--- src/rtl/alu_op_issuer.sv ---
// alu_op_issuer: issues one operation at a time to alu_design and returns RES/flags.
// Define ALU_ISSUE_SPLIT_EN to send OPA and OPB in separate cycles (SPLIT_GAP idle between).
module alu_op_issuer #(
    parameter int WIDTH     = 8,
    parameter int CMD_W     = 4,
    parameter int LAT_NORM  = 1,
    parameter int LAT_MUL   = 2,
    parameter int SPLIT_GAP = 0
) (
    input  logic               CLK,
    input  logic               RST,
    input  logic               req_valid,
    output logic               req_ready,
    input  logic [WIDTH-1:0]   req_opa,
    input  logic [WIDTH-1:0]   req_opb,
    input  logic [CMD_W-1:0]   req_cmd,
    input  logic               req_mode,
    input  logic               req_cin,
    output logic [WIDTH-1:0]   OPA,
    output logic [WIDTH-1:0]   OPB,
    output logic [CMD_W-1:0]   CMD,
    output logic               MODE,
    output logic               CIN,
    output logic               CE,
    output logic [1:0]         INP_VALID,
    input  logic [2*WIDTH-1:0] RES,
    input  logic               COUT,
    input  logic               OFLOW,
    input  logic               G,
    input  logic               E,
    input  logic               L,
    input  logic               ERR,
    output logic               rsp_valid,
    input  logic               rsp_ready,
    output logic [2*WIDTH-1:0] rsp_res,
    output logic [5:0]         rsp_flags,
    output logic [7:0]         err_cnt
);

    localparam int MAX_A = (LAT_MUL > LAT_NORM) ? LAT_MUL : LAT_NORM;
    localparam int MAX_C = (SPLIT_GAP > MAX_A) ? SPLIT_GAP : MAX_A;
    localparam int CNT_W = $clog2(MAX_C + 1);

    localparam logic [CNT_W-1:0] NORM_M1 = CNT_W'(LAT_NORM - 1);
    localparam logic [CNT_W-1:0] MUL_M1  = CNT_W'(LAT_MUL - 1);

`ifdef ALU_ISSUE_SPLIT_EN
    localparam logic [CNT_W-1:0] GAP_M1 =
        CNT_W'((SPLIT_GAP > 0) ? SPLIT_GAP - 1 : 0);

    typedef enum logic [2:0] {
        IDLE, SEND_A, GAP, SEND_B, WAIT, HOLD
    } state_e;

    logic [WIDTH-1:0] opb_sav_q, opb_sav_d;
`else
    typedef enum logic [1:0] {
        IDLE, SEND, WAIT, HOLD
    } state_e;
`endif

    state_e             state_q, state_d;
    logic [CNT_W-1:0]   cnt_q, cnt_d;
    logic               mul_q, mul_d;
    logic               req_ready_q, req_ready_d;
    logic [WIDTH-1:0]   opa_q, opa_d;
    logic [WIDTH-1:0]   opb_q, opb_d;
    logic [CMD_W-1:0]   cmd_q, cmd_d;
    logic               mode_q, mode_d;
    logic               cin_q, cin_d;
    logic               ce_q, ce_d;
    logic [1:0]         inp_valid_q, inp_valid_d;
    logic               rsp_valid_q, rsp_valid_d;
    logic [2*WIDTH-1:0] rsp_res_q, rsp_res_d;
    logic [5:0]         rsp_flags_q, rsp_flags_d;
    logic [7:0]         err_cnt_q, err_cnt_d;

    // Next-state and registered-output logic for the issue sequence
    always_comb begin
        state_d     = state_q;
        cnt_d       = cnt_q;
        mul_d       = mul_q;
        opa_d       = opa_q;
        opb_d       = opb_q;
        cmd_d       = cmd_q;
        mode_d      = mode_q;
        cin_d       = cin_q;
        ce_d        = ce_q;
        inp_valid_d = inp_valid_q;
        rsp_valid_d = rsp_valid_q;
        rsp_res_d   = rsp_res_q;
        rsp_flags_d = rsp_flags_q;
        err_cnt_d   = err_cnt_q;
`ifdef ALU_ISSUE_SPLIT_EN
        opb_sav_d   = opb_sav_q;
`endif
        unique case (state_q)
            IDLE: begin
                if (req_valid && req_ready_q) begin
                    opa_d  = req_opa;
                    cmd_d  = req_cmd;
                    mode_d = req_mode;
                    cin_d  = req_cin;
                    mul_d  = req_mode &&
                             (req_cmd == CMD_W'(9) ||
                              req_cmd == CMD_W'(10));
                    ce_d   = 1'b1;
`ifdef ALU_ISSUE_SPLIT_EN
                    opb_d       = '0;
                    opb_sav_d   = req_opb;
                    inp_valid_d = 2'b01;
                    state_d     = SEND_A;
`else
                    opb_d       = req_opb;
                    inp_valid_d = 2'b11;
                    state_d     = SEND;
`endif
                end
            end
`ifdef ALU_ISSUE_SPLIT_EN
            SEND_A: begin
                if (SPLIT_GAP == 0) begin
                    opb_d       = opb_sav_q;
                    inp_valid_d = 2'b10;
                    state_d     = SEND_B;
                end else begin
                    inp_valid_d = 2'b00;
                    cnt_d       = GAP_M1;
                    state_d     = GAP;
                end
            end
            GAP: begin
                if (cnt_q == '0) begin
                    opb_d       = opb_sav_q;
                    inp_valid_d = 2'b10;
                    state_d     = SEND_B;
                end else begin
                    cnt_d = cnt_q - 1'b1;
                end
            end
            SEND_B: begin
                cnt_d   = mul_q ? MUL_M1 : NORM_M1;
                state_d = WAIT;
            end
`else
            SEND: begin
                cnt_d   = mul_q ? MUL_M1 : NORM_M1;
                state_d = WAIT;
            end
`endif
            WAIT: begin
                if (cnt_q == '0) begin
                    rsp_valid_d = 1'b1;
                    rsp_res_d   = RES;
                    rsp_flags_d = {ERR, L, E, G, OFLOW, COUT};
                    ce_d        = 1'b0;
                    inp_valid_d = 2'b00;
                    if (ERR && err_cnt_q != 8'hFF)
                        err_cnt_d = err_cnt_q + 8'd1;
                    state_d     = HOLD;
                end else begin
                    cnt_d = cnt_q - 1'b1;
                end
            end
            HOLD: begin
                if (rsp_ready) begin
                    rsp_valid_d = 1'b0;
                    state_d     = IDLE;
                end
            end
            default: state_d = IDLE;
        endcase
        req_ready_d = (state_d == IDLE);
    end

    // State and output registers; reset clears everything including req_ready
    always_ff @(posedge CLK or negedge RST) begin
        if (!RST) begin
            state_q     <= IDLE;
            cnt_q       <= '0;
            mul_q       <= 1'b0;
            req_ready_q <= 1'b0;
            opa_q       <= '0;
            opb_q       <= '0;
            cmd_q       <= '0;
            mode_q      <= 1'b0;
            cin_q       <= 1'b0;
            ce_q        <= 1'b0;
            inp_valid_q <= 2'b00;
            rsp_valid_q <= 1'b0;
            rsp_res_q   <= '0;
            rsp_flags_q <= '0;
            err_cnt_q   <= '0;
`ifdef ALU_ISSUE_SPLIT_EN
            opb_sav_q   <= '0;
`endif
        end else begin
            state_q     <= state_d;
            cnt_q       <= cnt_d;
            mul_q       <= mul_d;
            req_ready_q <= req_ready_d;
            opa_q       <= opa_d;
            opb_q       <= opb_d;
            cmd_q       <= cmd_d;
            mode_q      <= mode_d;
            cin_q       <= cin_d;
            ce_q        <= ce_d;
            inp_valid_q <= inp_valid_d;
            rsp_valid_q <= rsp_valid_d;
            rsp_res_q   <= rsp_res_d;
            rsp_flags_q <= rsp_flags_d;
            err_cnt_q   <= err_cnt_d;
`ifdef ALU_ISSUE_SPLIT_EN
            opb_sav_q   <= opb_sav_d;
`endif
        end
    end

    assign req_ready = req_ready_q;
    assign OPA       = opa_q;
    assign OPB       = opb_q;
    assign CMD       = cmd_q;
    assign MODE      = mode_q;
    assign CIN       = cin_q;
    assign CE        = ce_q;
    assign INP_VALID = inp_valid_q;
    assign rsp_valid = rsp_valid_q;
    assign rsp_res   = rsp_res_q;
    assign rsp_flags = rsp_flags_q;
    assign err_cnt   = err_cnt_q;

endmodule

--- config.mk ---
export PLATFORM = ihp-sg13g2
export DESIGN_NAME = alu_op_issuer
export DESIGN_NICKNAME = d
export VERILOG_FILES = /design/src/rtl/alu_op_issuer.sv
export SDC_FILE = /design/constraint.sdc
export NUM_CORES = 1
export LEC_CHECK = 0
export BUFFER_PORTS_ARGS = -buffer_cell sg13g2_buf_1
export CAP_MARGIN = 20
export CORE_UTILIZATION = 49
export CTS_CLUSTER_SIZE = 5
export DETAILED_ROUTE_END_ITERATION = 7
export PLACE_DENSITY = 0.91
export SLEW_MARGIN = 20
export SYNTH_ARGS = -nofsm -noshare
export SYNTH_HDL_FRONTEND = slang
export SYNTH_SLANG_ARGS = --single-unit
--- constraint.sdc ---
create_clock -name CLK -period 1.34 [get_ports CLK]
set_clock_uncertainty 0.15 [all_clocks]
set_input_delay 0.201 -clock CLK [delete_from_list [all_inputs] [get_ports CLK]]
set_output_delay 0.201 -clock CLK [all_outputs]
set_load 0.02 [all_outputs]
Word level (Yosys, flattened, before mapping). Index checks and enable logic that the tools add are counted.

Multiplexer cells: 16. Reductions and logical operators: 16. Equal/unequal tests: 10. $add $sub $neg: 2.

Operators by type and width (count): 2-bit 2-to-1 mux (6); 3-bit AND reduction (3); 8-bit by 1-bit adder with 8-bit output (second input constant) (1); 4-bit equality test (second input constant) (2); 2-bit != test (second input constant) (4); 8-bit != test (second input constant) (1); 2-bit case mux with 2 select lines (2); 2-bit case mux with 4 select lines (1); 2-bit zero test (3); 2-bit AND reduction (3); 2-bit nonzero test (3); 1-bit 2-to-1 mux (5); 2-bit equality test (second input constant) (2); 1-bit case mux with 2 select lines (2); 1-bit logical AND (3); 2-bit by 1-bit equality test with 1-bit output (second input constant) (1); 2-bit by 1-bit subtractor with 2-bit output (second input constant) (1); 1-bit logical OR (1).

Flip-flop bits (word level): 62. Output and inout port bits: 57. Input port bits: 48. Logic and storage cells: 59.

Logic depth before layout (Yosys ltp). Gate-level depths: netlist of run 1.

Word-level depth: 4. Gate-level depth with buffers: 6.

Worst setup path after synthesis of run 1. OpenSTA, ideal clock, no wires.

Path type: reg-to-reg. Start point: register state_q[1]. End point: register err_cnt_q[3], in the netlist err_cnt[3]. Path slack: 0.178 ns. Arrival: 0.892 ns. Stages on the path, launching flop included: 6. Clock period less this slack: 1.162 ns. Required time: 1.071 ns. Library setup time: 0.119 ns. Path buffers: 1. Cell sequence: dfrbpq_1 nor2b_2 and3_1 buf_8 nand4_1 mux2_1.

Word-level cells in the longest chain between the ends: 2.

RTL lines: start, declared (line 62) `state_e state_q, state_d;`; start signal, assigned (line 198) `state_q <= state_d;`; 2-bit equality test (line 97) `unique case (state_q)`; 3-bit AND reduction (no source line); end signal, assigned (line 212) `err_cnt_q <= err_cnt_d;`; end, declared (line 76) `logic [7:0] err_cnt_q, err_cnt_d;`.

Every way passes these cells. A chain may end at the register's enable or synchronous reset.

Worst setup path in the final report of run 1.
Start point: register state_q[1]. End point: register err_cnt_q[6], in the netlist err_cnt[6].

The elaborated chain is that of the path after synthesis.

==> results of run 1 <==
[layout make-up]
cell class / instances / area (um^2) / share of cell area
flip-flops and latches: 60 / 2940 / 0.460
repair buffers: 168 / 1670 / 0.262
multi-input cells: 96 / 1350 / 0.211
clock buffers: 17 / 392 / 0.0614
clock inverters: 4 / 21.8 / 0.00341
inverters: 2 / 10.9 / 0.00171
[sequential cells by signal (all words and copies together), names as in the netlist]
name / flops
CIN: 1
CMD: 4
INP_VALID: 1
MODE: 1
OPA: 8
OPB: 8
cnt_q: 2
err_cnt: 8
mul_q: 1
req_ready: 1
rsp_flags: 6
rsp_res: 16
rsp_valid: 1
state_q: 2
[timing repair]
item,CTS,global route
hold buffers,45,0
hold endpoints to repair,47,0
gates resized for setup,0,1
endpoints found under the setup margin,0,4
[worst paths after layout]
| check | start | cells after the start | slack (ns) | endpoint |
|---|---|---|---|---|
| max in group asynchronous | RST | 3 | 0.68 | CMD[3]$_DFFE_PN0P_ |
| setup reg to reg | state_q[1]$_DFF_PN0_ | 4 | 0.08 | err_cnt[6]$_DFFE_PN0P_ |
| setup / recovery | state_q[1]$_DFF_PN0_ | 4 | 0.08 | err_cnt[6]$_DFFE_PN0P_ |
| hold reg to reg | cnt_q[1]$_DFFE_PN0P_ | 1 | 0.16 | cnt_q[1]$_DFFE_PN0P_ |
| hold / removal | req_valid | 3 | 0.10 | req_ready$_DFF_PN0_ |
| min in group asynchronous | RST | 2 | 0.13 | req_ready$_DFF_PN0_ |
[report_power, final]
| group | internal [mW] | switching [mW] |
|---|---|---|
| clock network | 0.905 | 0.499 |
| logic | 0.965 | 1.05 |
| registers | 3.55 | 0.320 |
[placed cells by master, fill, tap and decap left out, drive strengths merged]
master,instances
nand2,7
buf,140
a21oi,2
nand2b,1
and4,3
and2,2
nor3,2
nor2b,5
xnor2,1
and3,2
dfrbpq,60
nand3,4
nand4,3
mux2,49
dlygate4sd3,45
inv,6
a21o,3
nor2,5
o21ai,7
[metrics by stage]
stage	instance area (um^2)	std cells
after floorplan	4380	166
after global placement	5230	281
after detailed placement	5230	281
after CTS	6380	347
after global routing	6380	347
final	6380	347
[cells by family after synthesis]
group | after synthesis | synth area share
compound gates | 12 | 0.0273
mux | 49 | 0.203
xor+xnor | 1 | 0.00331
flops | 60 | 0.671
buf+inv | 10 | 0.0215
simple gates | 34 | 0.0737
[worst reg2reg max path, stage by stage (launching register included)]
cell and delay, ns:
dfrbpq_1 0.23, nor2b_2 0.21, and3_2 0.22, nand4_1 0.16, mux2_1 0.17
[metal layers]
layer	track usage	part of all wire	vias to the layer above
Metal1	-	-	1003
Metal2	0.222	0.57	858
Metal3	0.118	0.41	18
Metal4	0.00172	0.021	0
Metal5	0	0	-
==> impl_results.md, run 1 <==
* Metal4 routed WL at 203 um
* Top-count cell post-synth: dfrbpq_1
* Syn Std Cell Area at 0.00438 mm^2
* Mapped Cells at 166
* Hold Vio Cnt, Final at 0
* Worst path required time at 1.40 ns
* Share of the synthesized area in the top cell type at 0.671
* Max VDD drop at 0.0100 V
* MaxCap Viol Count at 0
* DR vias at 1879
* # nets final at 393
* Crit-path max FO at 7
* DRC at 0
* Clock Path Buffers at 2
* Std cell rows at 24
* Design Power at 7.29 mW
* Max-fanout violation count at 1
* Fmax at 794 MHz
* Outcome: complete, but fails checks
* Synthesized flop and latch total at 60
* Syn. warnings at 1
* TritonCTS clock tree: done
* Pre-CTS setup slack at 0.0812 ns
* Clock transition at path regs at 0.03 ns
* TritonRoute pass-1 iters at 4
* Worst Hold Class: in2reg
* Critical path's top delay family: simple AND/OR/NAND/NOR gates
* Rel. slew slack at 0.909
* Type of the worst setup path: reg2reg
* Worst path cell trace: nor2b_2 > and3_2 > nand4_1 > mux2_1
* Initial antenna violation count at 0
* I/O Pins at 105
* CP Capture Type: flop
* Period utilization at 0.940
* Setup_tns at 0 ns
* Final setup violation count at 0
* Final hold slack at 0.100 ns
* Worst skew pair latency at 0.32 ns
* Ant. Diodes at 0
* CP Launch Type: flop
* DR iter-0 viols at 95
* Top post-synthesis cells by count: dfrbpq_1, mux2_1, o21ai_1
* Root Driver: buf_4
* Die Width at 130 um
* Die Area at 0.0168 mm^2
* Starting density of the core at 0.513
* Mapped Nets at 214
* Seq/Total Area, Yosys at 0.671
* RSZ-0062 raised after global routing: false
* Slowest stage delay, CP at 0.23 ns
* Metal2 WL at 5.51 mm
* Post-route setup slack at 0.0810 ns
* Wire per inst at 28.1 um
* Vias in the first global route at 2080
* Routed WL at 9.74 mm
* Ys flop type: dfrbpq_1
* H-tree depth at 4
* Worst Max-Slew Pin Slew at 0.228 ns
* Max Slew Vio Count at 0
* Area growth from synthesis to layout at 45.7%
* Global-route wire length before repair at 14.5 mm
* Post-CTS setup buffer count at 0
* Fillers at 319
* Post-DP HPWL at 6.65 mm
* Power per cell area at 1140 mW/mm^2
* CP arrival at 1.32 ns
* Leakage power at 196 nW
* Buffers on Ports at 104
* Core Box Area at 0.00853 mm^2
* Final min period at 1.26 ns
* Cell taking the most area after synthesis: dfrbpq_1
* Routed vias/inst at 5.41
* Largest net degree at the start of global routing at 17
* Clock sink total at 60
* # Taps at 0
* Unique masters post-synth at 23
* CP max-delay cell: dfrbpq_1
* Syn Area/Cell at 26.4 um^2
* Crit path buf inv count at 0
* GRT Total Usage at 0.0823
* Placer Congestion at 0.543
* TritonCTS buffer count at 17
* Cells taking the most area after synthesis: dfrbpq_1, mux2_1, o21ai_1, buf_2, and4_1
* Core Util, Final at 0.748
* DRT antenna net count at 0
* Metal3 wire len at 4.03 mm
* Layout cell share with drive strength beyond 1 at 0.0807
* Failing checks: max-fanout violations
* Die Ht at 130 um
* GRT Residual Overflow at 0
No activity file was read; power rests on OpenSTA's default activity.
==> run 2: changes to the inputs <==
--- a/config.mk
+++ b/config.mk
@@ -7,6 +7,7 @@
 export LEC_CHECK = 0
 export BUFFER_PORTS_ARGS = -buffer_cell sg13g2_buf_1
 export CAP_MARGIN = 20
+export CORE_MARGIN = 35
 export CORE_UTILIZATION = 49
 export CTS_CLUSTER_SIZE = 5
 export DETAILED_ROUTE_END_ITERATION = 7
==> constraint.sdc (replaced) <==
create_clock -name CLK -period 1.34 [get_ports CLK]
set_clock_uncertainty 0.15 [all_clocks]
set_input_delay 0.335 -clock CLK [delete_from_list [all_inputs] [get_ports CLK]]
set_output_delay 0.335 -clock CLK [all_outputs]
set_load 0.02 [all_outputs]
==> impl_results.md, run 2 (same netlist as run 1, synthesis figures left out) <==
* Core Box Area at 0.00853 mm^2
* MaxCap Viol Count at 0
* Max-fanout violation count at 1
* Type of the worst setup path: reg2reg
* Post-DP HPWL at 8.49 mm
* TritonCTS buffer count at 17
* Worst skew pair latency at 0.33 ns
* Hold path cells at 2
* Crit path depth at 5
* H-tree depth at 4
* Root Driver: buf_4
* Crit-path max FO at 7
* Critical path origin: state_q[1]$_DFF_PN0_
* Worst reg2reg path depth at 5
* Placer Congestion at 0.557
* Routed WL at 10.1 mm
* Largest net degree at the start of global routing at 17
* CP max-delay cell: dfrbpq_1
* Wire per inst at 33.3 um
* Failing checks: max-fanout violations
* RSZ-0062 raised after global routing: false
* Max VDD drop at 0.0111 V
* Buffers on Ports at 104
* Post-CTS setup buffer count at 0
* DR vias at 1666
* Ant. Diodes at 0
* # Taps at 0
* Worst Hold Class: in2reg
* Most frequent cells in the layout: buf_1, dfrbpq_1, mux2_1
* Worst Max-Slew Pin Slew at 0.210 ns
* Period utilization at 0.952
* GRT Total Usage at 0.0524
* Most common cell after layout, fill and taps aside: buf_1
* CTS Hold Bufs at 0
* Area growth from synthesis to layout at 30.6%
* Routed vias/inst at 5.48
* Worst path cell trace: nor2b_2 > and3_1 > buf_1 > and4_1 > nor2_1
* Busiest grt layer: Metal2
* Die Area at 0.0271 mm^2
* DRC at 0
* Reg2Reg Setup Slack at 0.06 ns
* CP Launch Type: flop
* Die Ht at 165 um
* TritonRoute pass-1 iters at 4
* Vias in the first global route at 1852
* # nets final at 350
* Post-cts sizing count at 0
* GRT Metal4 Usage at 0
* Slowest stage delay, CP at 0.24 ns
* DR iter-0 viols at 93
* Starting density of the core at 0.513
* Fmax at 784 MHz
* Critical path's top delay family: simple AND/OR/NAND/NOR gates
* CP Capture Type: flop
* R2r startpoint: state_q[1]$_DFF_PN0_
* Hold Vio Cnt, Final at 0
* Clock sink total at 60
* Std cell rows at 24
* Clock Path Buffers at 2
* Worst R2R End: err_cnt[1]$_DFFE_PN0P_
* Leakage power at 219 nW
* DRT antenna net count at 0
* Crit path buf inv count at 1
* Global-route wire length before repair at 14.5 mm
* Setup_tns at 0 ns
* Final setup violation count at 0
* Clock transition at path regs at 0.03 ns
* GR Layer Usage Metal2 at 0.127
* Max reg flops at 16
* Initial antenna violation count at 0
* Final hold slack at 0.0239 ns
* Max Slew Vio Count at 0
* Worst path required time at 1.41 ns
* TritonCTS clock tree: done
* Rel. slew slack at 0.916
* I/O Pins at 105
* Layout cell share with drive strength beyond 1 at 0.109
* Worst setup endpoint: err_cnt[1]$_DFFE_PN0P_
* CP arrival at 1.34 ns
* Die Width at 165 um
* GRT Residual Overflow at 0
* Metal3 GRT Util at 0.0864
* Outcome: complete, but fails checks
* Final min period at 1.28 ns
* Power per cell area at 1270 mW/mm^2
## run 2: cell count changes in the layout (fill, tap and decap cells not counted)
cell           before  now
and3_1              1    2
and3_2              1    0
buf_1             116  112
buf_2               3    7
buf_4               4    2
buf_8              17   21
dlygate4sd3_1      45    0
## run 2: where the power goes
part / switching, mW / total [mW] / internal, mW
registers: 0.296 / 3.84 / 3.55
logic: 1.09 / 2.01 / 0.914
clock network: 0.486 / 1.39 / 0.906
## run 2: worst min-delay path by stage
stage                              start              endpoint  slack, ns
detailed placement  cnt_q[1]$_DFFE_PN0P_  cnt_q[1]$_DFFE_PN0P_       0.13
global placement    cnt_q[1]$_DFFE_PN0P_  cnt_q[1]$_DFFE_PN0P_       0.13
global route                   rsp_ready  state_q[0]$_DFF_PN0_      0.009
floorplan           cnt_q[1]$_DFFE_PN0P_  cnt_q[1]$_DFFE_PN0P_       0.12
finish                         rsp_ready  state_q[0]$_DFF_PN0_       0.02
CTS                            rsp_ready  state_q[0]$_DFF_PN0_       0.01
## run 2: through the flow
step | util | power, mW | instance area, um^2 | instances | worst slack, ns
floorplan | - | 5.10 | 4380 | 166 | 0.178
global placement | 0.618 | 5.82 | 5280 | 279 | 0.104
detailed placement | 0.618 | 5.90 | 5280 | 279 | 0.0662
CTS | 0.667 | 7.31 | 5690 | 300 | 0.0451
global route | 0.670 | 7.61 | 5720 | 304 | 0.0142
finish | 0.670 | 7.24 | 5720 | 304 | 0.0648
## run 2: per-layer routing
metal / wire [um] / vias up
Metal5: 0 / -
Metal4: 2 / 0
Metal3: 4720 / 2
Metal2: 5400 / 752
Metal1: - / 912
## run 2: cell type report
cell class / count / area [um^2]
flip-flops and latches: 60 / 2940
fillers: 389 / 2810
multi-input cells: 96 / 1350
repair buffers: 125 / 1010
clock buffers: 17 / 392
clock inverters: 4 / 21.8
inverters: 2 / 10.9
==> run 3: changes to the inputs <==
--- a/config.mk
+++ b/config.mk
@@ -5,7 +5,8 @@
 export SDC_FILE = /design/constraint.sdc
 export NUM_CORES = 1
 export LEC_CHECK = 0
-export BUFFER_PORTS_ARGS = -buffer_cell sg13g2_buf_1
+export ABC_AREA = 1
+export BUFFER_PORTS_ARGS = -buffer_cell sg13g2_buf_2
 export CAP_MARGIN = 20
 export CORE_MARGIN = 35
 export CORE_UTILIZATION = 49
==> impl_results.md, run 3 <==
* Initial antenna violation count at 0
* Clock transition at path regs at 0.03 ns
* Mapped Nets at 241
* I/O Pins at 105
* Buffers on Ports at 104
* MaxCap Viol Count at 0
* WHS Endpoint: OPB[1]$_DFFE_PN0P_
* Share of the synthesized area in the top cell type at 0.655
* Placer Congestion at 0.570
* Worst reg2reg path depth at 8
* Metal2 WL at 5.88 mm
* Die Width at 166 um
* Failing checks: max-fanout violations
* DR iter-0 viols at 71
* Final hold slack at 0.0518 ns
* Vias in the first global route at 1898
* Fin area at 0.00595 mm^2
* Max reg flops at 16
* Starting density of the core at 0.518
* Core Util, Final at 0.687
* Pre-CTS setup slack at 0.118 ns
* # nets final at 378
* Setup_tns at 0 ns
* Cells taking the most area after synthesis: dfrbpq_1, mux2_1, nand2_1, inv_1, nand3_1
* Clock sink total at 60
* Unique masters post-synth at 25
* Routed vias/inst at 5.32
* GRT Total Usage at 0.0534
* Metal3 wire len at 4.89 mm
* Cell taking the most area after synthesis: dfrbpq_1
* R2r startpoint: state_q[1]$_DFF_PN0_
* Worst path required time at 1.40 ns
* Largest net degree at the start of global routing at 17
* Worst path cell trace: inv_2 > nor2_2 > nand2_2 > nor2b_2 > buf_1 > nand2_2 > nand2_1 > nand2_1
* Global-route wire length before repair at 15.6 mm
* Metal4 routed WL at 135 um
* Fillers at 387
* Dpl cells at 311
* Leakage power at 220 nW
* CP arrival at 1.26 ns
* Most frequent cells in the layout: buf_2, dfrbpq_1, mux2_1
* Worst Hold Class: in2reg
* Routed WL at 10.9 mm
* H-tree depth at 4
* Mapped Cells at 193
* Max VDD drop at 0.0112 V
* Fmax at 832 MHz
* Layout cell share with drive strength beyond 1 at 0.410
* CP max-delay cell: dfrbpq_1
* GRT Residual Overflow at 0
* Die Ht at 166 um
* TritonRoute pass-1 iters at 4
* DR vias at 1766
* Post-Layout Cell Count at 332
* Die Area at 0.0275 mm^2
* Top post-synthesis cells by count: dfrbpq_1, mux2_1, inv_1, nand2_1, nand3_1
* Max Slew Vio Count at 0
* CP Launch Type: flop
* TritonCTS buffer count at 17
* Root Driver: buf_4
* Syn. warnings at 1
* Worst R2R End: err_cnt[1]$_DFFE_PN0P_
* Most common cell after layout, fill and taps aside: buf_2
* Rel. slew slack at 0.906
* Register area at 0.00294 mm^2
* HP Start: req_opb[1]
* Type of the worst setup path: reg2reg
* DRC at 0
* Power per cell area at 1270 mW/mm^2
* Seq/Total Area, Yosys at 0.655
* Outcome: complete, but fails checks
* Crit-path max FO at 7
* CP Capture Type: flop
* Core Box Area at 0.00867 mm^2
* Syn Std Cell Area at 0.00449 mm^2
* Area of the multi-input gates at 0.00136 mm^2
* Clock Path Buffers at 2
* Syn Area/Cell at 23.3 um^2
* Top-count cell post-synth: dfrbpq_1
* Ys flop type: dfrbpq_1
* Post-route setup slack at 0.139 ns
* Area growth from synthesis to layout at 32.6%
* TritonCTS clock tree: done
* Ant. Diodes at 0
* CTS Hold Bufs at 0
* Design Power at 7.56 mW
* RSZ-0062 raised after global routing: false
* Post-CTS setup buffer count at 0
* Period utilization at 0.896
* Placed Instance Area at 0.00554 mm^2
* Worst skew pair latency at 0.32 ns
* Post-DP HPWL at 9.14 mm
* Max-fanout violation count at 1
* Wire per inst at 32.9 um
* Post-cts sizing count at 0
* Final setup violation count at 0
* # Taps at 0
* Reg2Reg Setup Slack at 0.14 ns
* Slowest stage delay, CP at 0.20 ns
* Final min period at 1.20 ns
* DRT antenna net count at 0
* Hold path cells at 2
* Std cell rows at 24
* Hold Vio Cnt, Final at 0
* Synthesized flop and latch total at 60
* Worst Max-Slew Pin Slew at 0.236 ns
-- run 3: cell types whose count changed after synthesis, sizes merged, moves of 3 or more --
| cell | delta |
|---|---|
| and4 | -3 |
| inv | +17 |
| mux2 | -7 |
| nand2 | +13 |
| nand3 | +5 |
| nor2 | +4 |
| o21ai | -3 |
-- run 3: metal layers --
metal | global-route usage | vias up | share of wire
Metal1 | - | 970 | -
Metal2 | 0.128 | 775 | 0.54
Metal3 | 0.0897 | 21 | 0.45
Metal4 | 0 | 0 | 0.012
Metal5 | 0 | - | 0
-- run 3: worst max-delay path by stage --
stage,end,cells after the start,start,slack (ns)
global route,err_cnt[5]$_DFFE_PN0P_,7,err_cnt[1]$_DFFE_PN0P_,0.04
finish,err_cnt[1]$_DFFE_PN0P_,8,state_q[1]$_DFF_PN0_,0.14
detailed placement,OPA[7]$_DFFE_PN0P_,5,req_valid,0.12
floorplan,err_cnt[0]$_DFFE_PN0P_,6,err_cnt[0]$_DFFE_PN0P_,0.17
global placement,OPA[4]$_DFFE_PN0P_,5,req_valid,0.13
CTS,rsp_res[11]$_DFFE_PN0P_,6,state_q[1]$_DFF_PN0_,0.12
-- run 3: power breakdown --
group,internal [mW],switching [mW],total (mW)
registers,3.56,0.303,3.86
logic,1.09,1.21,2.30
clock network,0.905,0.494,1.40
-- run 3: critical path: cells and delay by family, from the launching register on --
| kind | cells | cell delay [ns] |
|---|---|---|
| and+or+nand+nor | 6 | 0.50 |
| buffers and inverters | 2 | 0.23 |
| DFF | 1 | 0.20 |
-- run 3: cells by family (layout without fill, tap and decap cells) --
family / count (synthesis) / count (layout) / share of synthesized area
AND/OR/NAND/NOR: 51 / 51 / 0.0994
multiplexers: 42 / 42 / 0.170
AO/OA/AOI/OAI: 9 / 9 / 0.0210
XOR/XNOR: 4 / 4 / 0.0129
flip-flops: 60 / 60 / 0.655
buffers and inverters: 27 / 166 / 0.0420
-- run 3: cell type report --
class | instances | area share
clock inverter | 4 | 0.00366
multi-input combinational | 106 | 0.229
sequential | 60 | 0.494
timing repair buffer | 126 | 0.190
inverter | 19 | 0.0180
clock buffer | 17 | 0.0659
